## src/rtl/iir_pkg.sv

```systemverilog
// +----------------------------------------------------------------------------+
// | Module : iir_pkg                                                           |
// | Brief  : Shared constants, commit-FSM state type and passthrough helper    |
// |          for the IIR biquad coefficient store.                             |
// | Rev    : 1.0                                                               |
// +----------------------------------------------------------------------------+
`default_nettype none

package iir_pkg;

    localparam int COEFS_PER_SOS = 5;

    localparam int K_B0 = 0;
    localparam int K_B1 = 1;
    localparam int K_B2 = 2;
    localparam int K_A1 = 3;
    localparam int K_A2 = 4;

    typedef enum logic [0:0] {
        ST_IDLE    = 1'b0,
        ST_PENDING = 1'b1
    } commit_state_t;

    // Unity gain in Q(coef_w-frac_w).frac_w, masked to coef_w bits.
    function automatic logic [63:0] passthrough_word(input int coef_w, input int frac_w);
        logic [63:0] w;
        w = 64'd1 << frac_w;
        if (coef_w < 64) begin
            w = w & ((64'd1 << coef_w) - 64'd1);
        end
        return w;
    endfunction

endpackage

`default_nettype wire

```

## src/rtl/iir_coeff_commit_fsm.sv

```systemverilog
// +----------------------------------------------------------------------------+
// | Module : iir_coeff_commit_fsm                                              |
// | Brief  : IDLE/PENDING control for the shadow-to-active bank transfer.      |
// | Rev    : 1.0                                                               |
// +----------------------------------------------------------------------------+
`default_nettype none

module iir_coeff_commit_fsm
    import iir_pkg::*;
(
    input  logic clk,
    input  logic rst_n,
    input  logic commit,
    input  logic frame_start,
    output logic busy,
    output logic commit_done,
    output logic copy_en
);

    commit_state_t r_state;
    commit_state_t w_state_nxt;
    logic          r_commit_done;
    logic          w_copy_en;

    always_ff @(posedge clk or negedge rst_n) begin
        if (!rst_n) begin
            r_state       <= ST_IDLE;
            r_commit_done <= 1'b0;
        end else begin
            r_state       <= w_state_nxt;
            r_commit_done <= w_copy_en;
        end
    end

    // commit together with frame_start in IDLE copies at once, skipping PENDING.
    always_comb begin
        w_state_nxt = r_state;
        w_copy_en   = 1'b0;
        case (r_state)
            ST_IDLE: begin
                if (commit) begin
                    if (frame_start) begin
                        w_copy_en = 1'b1;
                    end else begin
                        w_state_nxt = ST_PENDING;
                    end
                end
            end
            ST_PENDING: begin
                if (frame_start) begin
                    w_copy_en   = 1'b1;
                    w_state_nxt = ST_IDLE;
                end
            end
            default: w_state_nxt = ST_IDLE;
        endcase
    end

    assign busy        = (r_state == ST_PENDING);
    assign commit_done = r_commit_done;
    assign copy_en     = w_copy_en;

endmodule

`default_nettype wire

```

## src/rtl/iir_coeff_bank.sv

```systemverilog
// +----------------------------------------------------------------------------+
// | Module : iir_coeff_bank                                                    |
// | Brief  : Shadow/active biquad coefficient banks with frame-aligned commit. |
// |          IIR_COEFF_READBACK_EN adds a registered shadow readback port.     |
// | Rev    : 1.0                                                               |
// +----------------------------------------------------------------------------+
`default_nettype none

module iir_coeff_bank
    import iir_pkg::*;
#(
    parameter  int COEF_W = 24,
    parameter  int FRAC_W = 22,
    parameter  int N_SOS  = 4,
    localparam int ADDR_W = $clog2(COEFS_PER_SOS * N_SOS),
    localparam int IDX_W  = (N_SOS > 1) ? $clog2(N_SOS) : 1
) (
    input  logic              clk,
    input  logic              rst_n,
    input  logic              wr_valid,
    output logic              wr_ready,
    input  logic [ADDR_W-1:0] wr_addr,
    input  logic [COEF_W-1:0] wr_data,
    input  logic              commit,
    input  logic              frame_start,
    output logic              busy,
    output logic              commit_done,
    output logic              wr_err,
    input  logic              err_clr,
`ifdef IIR_COEFF_READBACK_EN
    input  logic [ADDR_W-1:0] rb_addr,
    output logic [COEF_W-1:0] rb_data,
`endif
    input  logic [IDX_W-1:0]  rd_sos_idx,
    output logic [COEF_W-1:0] b0,
    output logic [COEF_W-1:0] b1,
    output logic [COEF_W-1:0] b2,
    output logic [COEF_W-1:0] a1,
    output logic [COEF_W-1:0] a2
);

    localparam int                c_NWORDS = COEFS_PER_SOS * N_SOS;
    localparam logic [COEF_W-1:0] c_PASS   = COEF_W'(passthrough_word(COEF_W, FRAC_W));

    logic [COEF_W-1:0] r_shadow     [c_NWORDS];
    logic [COEF_W-1:0] r_active     [c_NWORDS];
    logic [COEF_W-1:0] w_shadow_nxt [c_NWORDS];

    logic w_busy;
    logic w_copy_en;
    logic w_wr_acc;
    logic w_addr_ok;
    logic r_wr_err;

    logic [COEF_W-1:0] w_b0, w_b1, w_b2, w_a1, w_a2;
    logic [COEF_W-1:0] r_b0, r_b1, r_b2, r_a1, r_a2;

    iir_coeff_commit_fsm u_commit_fsm (
        .clk         (clk),
        .rst_n       (rst_n),
        .commit      (commit),
        .frame_start (frame_start),
        .busy        (w_busy),
        .commit_done (commit_done),
        .copy_en     (w_copy_en)
    );

    assign wr_ready  = !w_busy;
    assign busy      = w_busy;
    assign w_wr_acc  = wr_valid && !w_busy;
    assign w_addr_ok = (wr_addr < ADDR_W'(c_NWORDS));

    // Forwarded shadow lets a write in the bypass-commit cycle land in the copy.
    always_comb begin
        w_shadow_nxt = r_shadow;
        for (int i = 0; i < c_NWORDS; i++) begin
            if (w_wr_acc && (wr_addr == ADDR_W'(i))) begin
                w_shadow_nxt[i] = wr_data;
            end
        end
    end

    always_ff @(posedge clk or negedge rst_n) begin
        if (!rst_n) begin
            for (int i = 0; i < c_NWORDS; i++) begin
                r_shadow[i] <= ((i % COEFS_PER_SOS) == K_B0) ? c_PASS : '0;
                r_active[i] <= ((i % COEFS_PER_SOS) == K_B0) ? c_PASS : '0;
            end
        end else begin
            r_shadow <= w_shadow_nxt;
            if (w_copy_en) begin
                r_active <= w_shadow_nxt;
            end
        end
    end

    always_ff @(posedge clk or negedge rst_n) begin
        if (!rst_n) begin
            r_wr_err <= 1'b0;
        end else if (err_clr) begin
            r_wr_err <= 1'b0;
        end else if (w_wr_acc && !w_addr_ok) begin
            r_wr_err <= 1'b1;
        end
    end

    assign wr_err = r_wr_err;

    // Unmatched index (>= N_SOS) leaves all five outputs at zero.
    always_comb begin
        w_b0 = '0;
        w_b1 = '0;
        w_b2 = '0;
        w_a1 = '0;
        w_a2 = '0;
        for (int s = 0; s < N_SOS; s++) begin
            if (rd_sos_idx == IDX_W'(s)) begin
                w_b0 = r_active[s*COEFS_PER_SOS + K_B0];
                w_b1 = r_active[s*COEFS_PER_SOS + K_B1];
                w_b2 = r_active[s*COEFS_PER_SOS + K_B2];
                w_a1 = r_active[s*COEFS_PER_SOS + K_A1];
                w_a2 = r_active[s*COEFS_PER_SOS + K_A2];
            end
        end
    end

    always_ff @(posedge clk or negedge rst_n) begin
        if (!rst_n) begin
            r_b0 <= c_PASS;
            r_b1 <= '0;
            r_b2 <= '0;
            r_a1 <= '0;
            r_a2 <= '0;
        end else begin
            r_b0 <= w_b0;
            r_b1 <= w_b1;
            r_b2 <= w_b2;
            r_a1 <= w_a1;
            r_a2 <= w_a2;
        end
    end

    assign b0 = r_b0;
    assign b1 = r_b1;
    assign b2 = r_b2;
    assign a1 = r_a1;
    assign a2 = r_a2;

`ifdef IIR_COEFF_READBACK_EN
    logic [COEF_W-1:0] w_rb;
    logic [COEF_W-1:0] r_rb;

    always_comb begin
        w_rb = '0;
        for (int i = 0; i < c_NWORDS; i++) begin
            if (rb_addr == ADDR_W'(i)) begin
                w_rb = r_shadow[i];
            end
        end
    end

    always_ff @(posedge clk or negedge rst_n) begin
        if (!rst_n) begin
            r_rb <= '0;
        end else begin
            r_rb <= w_rb;
        end
    end

    assign rb_data = r_rb;
`endif

endmodule

`default_nettype wire

```

## config.mk

```make
export PLATFORM = ihp-sg13g2
export DESIGN_NAME = iir_coeff_bank
export DESIGN_NICKNAME = d
export VERILOG_FILES = /design/src/rtl/iir_pkg.sv /design/src/rtl/iir_coeff_commit_fsm.sv /design/src/rtl/iir_coeff_bank.sv
export SDC_FILE = /design/constraint.sdc
export NUM_CORES = 2
export LEC_CHECK = 0
export ABC_AREA = 1
export BUFFER_PORTS_ARGS = -buffer_cell sg13g2_buf_2
export CAP_MARGIN = 10
export CORE_MARGIN = 20
export CORE_UTILIZATION = 60
export CTS_BUF_LIST = sg13g2_buf_8
export CTS_CLUSTER_DIAMETER = 50
export DETAILED_ROUTE_END_ITERATION = 10
export GPL_ROUTABILITY_DRIVEN = 0
export PLACE_DENSITY = 0.81
export SYNTH_ARGS = -nofsm -noshare
export SYNTH_HDL_FRONTEND = slang
export SYNTH_SLANG_ARGS = --single-unit
export TNS_END_PERCENT = 30
```

## constraint.sdc

```tcl
create_clock -name clk -period 1.85 [get_ports clk]
set_input_delay 0.185 -clock clk [delete_from_list [all_inputs] [get_ports clk]]
set_output_delay 0.185 -clock clk [all_outputs]
set_load 0.01 [all_outputs]
```

==> run_summary.xml <==
<?xml version="1.0" encoding="UTF-8"?>
<metrics>
  <group name="status">
    <metric name="status" unit="">finished with violations</metric>
    <metric name="failed_checks" unit="">max-fanout violations</metric>
  </group>
  <group name="sta">
    <metric name="fin_worst_skew" unit="ns">0.0132</metric>
    <metric name="grt_setup_unrepaired" unit="">false</metric>
    <metric name="timing_worst_slew_pin_value" unit="ns">0.507</metric>
    <metric name="max-slew-margin-rel" unit="%">79.8</metric>
    <metric name="final_count_of_negative_setup_slack_endpoints" unit="">0</metric>
    <metric name="timing_max_transition_violations_final" unit="">0</metric>
    <metric name="layout_worst_path_cycle_share" unit="%">91.7</metric>
    <metric name="drv_fanout" unit="">1</metric>
    <metric name="final_hold_viol_count" unit="">0</metric>
    <metric name="setup-tns-final" unit="ns">0</metric>
    <metric name="finalWorstPathRequiredPeriod" unit="ns">1.70</metric>
    <metric name="clock.fmax" unit="MHz">590</metric>
    <metric name="holdWs" unit="ns">0.110</metric>
  </group>
  <group name="grt">
    <metric name="antenna_violations_before_repair" unit="">1</metric>
    <metric name="globalRouteOverflowTotal" unit="">0</metric>
    <metric name="maximum_number_of_pins_on_one_net_before_global_route_repair" unit="">17</metric>
    <metric name="global_route.usage.total" unit="%">13.2</metric>
    <metric name="grt_pass1_wl" unit="mm">287</metric>
    <metric name="via_count_of_the_first_global_routing_pass" unit="">38847</metric>
  </group>
  <group name="drt">
    <metric name="detailroute.wirelength.metal4" unit="mm">11.0</metric>
    <metric name="avgRoutedWirePerCell" unit="um">33.3</metric>
    <metric name="final_antenna_violating_net_count" unit="">0</metric>
    <metric name="detailed_routed_wire_length_on_metal3" unit="mm">88.9</metric>
    <metric name="dr.pass1.iters" unit="">5</metric>
    <metric name="iteration_0_drc_markers" unit="">2435</metric>
    <metric name="drc" unit="">0</metric>
    <metric name="postRouteWirelength" unit="mm">192</metric>
    <metric name="avgViaCountPerCell" unit="">6.78</metric>
    <metric name="vias" unit="">39059</metric>
    <metric name="route.layer.metal2.wl" unit="mm">91.6</metric>
  </group>
  <group name="clocking">
    <metric name="cts_max_level" unit="">5</metric>
    <metric name="cts.root.buffer_cell" unit="">sg13g2_buf_8</metric>
    <metric name="tritoncts_num_sinks" unit="">1083</metric>
    <metric name="cts_buffers" unit="">199</metric>
    <metric name="tritoncts" unit="">built</metric>
    <metric name="cts-root-to-sink-buffers" unit="">4</metric>
    <metric name="post_cts_resize_count" unit="">0</metric>
    <metric name="worst_setup_hold_path_clk_slew" unit="ns">0.03</metric>
    <metric name="cts_hold_buf" unit="">7</metric>
    <metric name="worst_skew_pair.late_latency" unit="ns">0.46</metric>
    <metric name="post-cts-setup-buffers" unit="">0</metric>
  </group>
  <group name="worst_setup_path">
    <metric name="critical_path.startpoint_type" unit="">register</metric>
    <metric name="critPathMaxFanout" unit="">8</metric>
    <metric name="worst-setup-path-type" unit="">register to register</metric>
    <metric name="length_in_cells_of_the_worst_reg_to_reg_path" unit="">10</metric>
    <metric name="critical_path.endpoint_type" unit="">register</metric>
    <metric name="worstPathArrival" unit="ns">2.04</metric>
    <metric name="required" unit="ns">2.19</metric>
  </group>
  <group name="synthesis">
    <metric name="area_fraction_of_the_dominant_cell_type_after_synthesis" unit="%">58.6</metric>
    <metric name="synth.distinct_cells" unit="">23</metric>
    <metric name="synth_largest_area_cell" unit="">sg13g2_dfrbpq_1</metric>
    <metric name="synth_cells" unit="">4868</metric>
    <metric name="yosys_warnings" unit="">1</metric>
    <metric name="synth.area.mux_share" unit="%">0</metric>
    <metric name="main_combinational_cell_family_by_area_after_synthesis" unit="">simple AND/OR/NAND/NOR gates</metric>
    <metric name="syn-cell-area" unit="sq um">90600</metric>
    <metric name="synth_seq_area_share" unit="%">58.6</metric>
    <metric name="synth-simple-area-share" unit="%">30.3</metric>
    <metric name="compound_gate_portion_of_the_synthesized_area" unit="%">3.61</metric>
    <metric name="synth_xor_xnor_area_share" unit="%">0</metric>
    <metric name="postSynthNetCount" unit="">4905</metric>
    <metric name="mean_post_synth_cell_area" unit="sq um">18.6</metric>
    <metric name="synth_top_cells_by_area" unit="">sg13g2_dfrbpq_1 (59%), sg13g2_nand3_1 (6.6%), sg13g2_nand2_1 (5.7%), sg13g2_and2_1 (4.8%), sg13g2_nand2b_2 (3.8%)</metric>
    <metric name="synth.ff_latch_count" unit="">1083</metric>
  </group>
  <group name="floorplan">
    <metric name="core-area" unit="sq um">150000</metric>
    <metric name="initial_core_util" unit="%">60.5</metric>
    <metric name="fp.dieArea" unit="sq um">184000</metric>
    <metric name="n_tap_cell" unit="">0</metric>
    <metric name="die_h" unit="um">429</metric>
    <metric name="dieWidth" unit="um">429</metric>
    <metric name="placementRows" unit="">102</metric>
    <metric name="floorplan.io_pins" unit="">161</metric>
  </group>
  <group name="run">
    <metric name="max_cap_violations" unit="">0</metric>
  </group>
  <group name="finish">
    <metric name="layout-area-overhead-vs-synth" unit="%">9.34</metric>
    <metric name="final_nets" unit="">5731</metric>
    <metric name="post_route_cells_drive_above_1_share" unit="%">19.9</metric>
    <metric name="fillCellCount" unit="">6823</metric>
    <metric name="design_area" unit="sq um">99000</metric>
  </group>
  <group name="power">
    <metric name="power_per_cell_area" unit="nW/um^2">628</metric>
    <metric name="static_leakage" unit="nW">3900</metric>
    <metric name="finalPower" unit="mW">62.2</metric>
    <metric name="peak_ir_drop_on_the_vdd_network" unit="mV">9.54</metric>
  </group>
  <group name="placement">
    <metric name="detailedPlacementHpwl" unit="mm">143</metric>
    <metric name="placement.io_buffers" unit="">160</metric>
    <metric name="placement.cell_area" unit="sq um">93400</metric>
  </group>
  <group name="hold_path">
    <metric name="hold_path_class" unit="">input pin to register</metric>
    <metric name="hold_path_depth" unit="">5</metric>
  </group>
</metrics>
[routing by layer]
metal   up-vias  global-route usage (%)  share of wire, %
Metal5        -                       0              0.19
Metal4       48                   0.690               5.7
Metal3     1552                    22.0                46
Metal2    18608                    30.9                48
Metal1    18851                       -                 -
[worst paths after layout]
path	slack (ns)	from	endpoint
setup / recovery	0.15	u_commit_fsm.busy	r_active[229]
hold / removal	0.11	wr_addr[3]	wr_err
setup reg to reg	0.15	u_commit_fsm.busy	r_active[229]
hold reg to reg	0.29	wr_err	wr_err
max in group asynchronous	1.09	rst_n	r_active[130]
min in group asynchronous	0.13	rst_n	r_active[69]
[worst max-delay path, stage by stage (launching register included)]
cell,delay (ns)
sg13g2_dfrbpq_1,0.21
sg13g2_nor3_2,0.18
sg13g2_buf_8,0.14
sg13g2_buf_8,0.09
sg13g2_buf_8,0.08
sg13g2_buf_2,0.11
sg13g2_buf_2,0.15
sg13g2_buf_1,0.21
sg13g2_nand4_1,0.22
sg13g2_nand3_1,0.12
sg13g2_nand2_2,0.05
[kinds of logic after synthesis]
family | Yosys count
compound gates | 314
buf+inv | 570
flops | 1083
simple gates | 2901
[metrics by stage]
stage,instances,utilization [%],worst slack [ns]
finish,5758,66.2,0.154
CTS,5757,66.1,0.190
global route,5757,66.1,0.0738
global placement,5485,62.4,0.104
floorplan,4868,-,0.774
detailed placement,5486,62.4,0.119
[cell usage after synthesis]
cell type,number
sg13g2_dfrbpq_1,1083
sg13g2_nand2_1,710
sg13g2_nand3_1,661
sg13g2_and2_1,480
sg13g2_nand2_2,312
sg13g2_nand4_1,288
sg13g2_nand2b_2,240
sg13g2_a22oi_1,238
sg13g2_nand2b_1,193
sg13g2_buf_2,157
sg13g2_inv_1,154
sg13g2_buf_1,100
sg13g2_o21ai_1,74
sg13g2_buf_8,67
sg13g2_buf_4,54
sg13g2_buf_16,31
sg13g2_nor2_1,9
sg13g2_inv_2,6
sg13g2_nor2_2,5
sg13g2_a21oi_1,2
sg13g2_nor3_1,2
sg13g2_inv_8,1
sg13g2_nor3_2,1
[layout make-up]
type	count	area [sq um]	area share, %
timing repair buffer	1034	8880	8.97
clock buffer	220	5190	5.24
multi-input combinational	3215	30700	31.0
inverter	161	900	0.909
clock inverter	44	307	0.310
sequential	1083	53100	53.6
antenna	1	5.44	0.00550
[flip-flops by register name, indices dropped and copies added, names as in the netlist]
signal                    count
u_commit_fsm.commit_done      1
b1                           24
a2                           24
wr_err                        1
r_shadow                    480
b2                           24
a1                           24
u_commit_fsm.busy             1
r_active                    480
b0                           24
[power by group]
group / internal, mW / switching [mW]
clock network: 8.86 / 6.35
registers: 38.2 / 1.23
logic: 3.55 / 4.01
[placed cells by master (no fill, tap or decap), types with 9 or more instances in the layout]
master	count
sg13g2_nand3_1	661
sg13g2_inv_1	175
sg13g2_nand2_2	312
sg13g2_nand2_1	710
sg13g2_nand4_1	288
sg13g2_nand2b_1	193
sg13g2_buf_8	249
sg13g2_nand2b_2	240
sg13g2_nor2_1	9
sg13g2_buf_2	279
sg13g2_and2_1	480
sg13g2_o21ai_1	74
sg13g2_buf_1	690
sg13g2_dfrbpq_1	1083
sg13g2_buf_4	25
sg13g2_inv_2	22
sg13g2_a22oi_1	238
No activity file was read; power rests on OpenSTA's default activity.
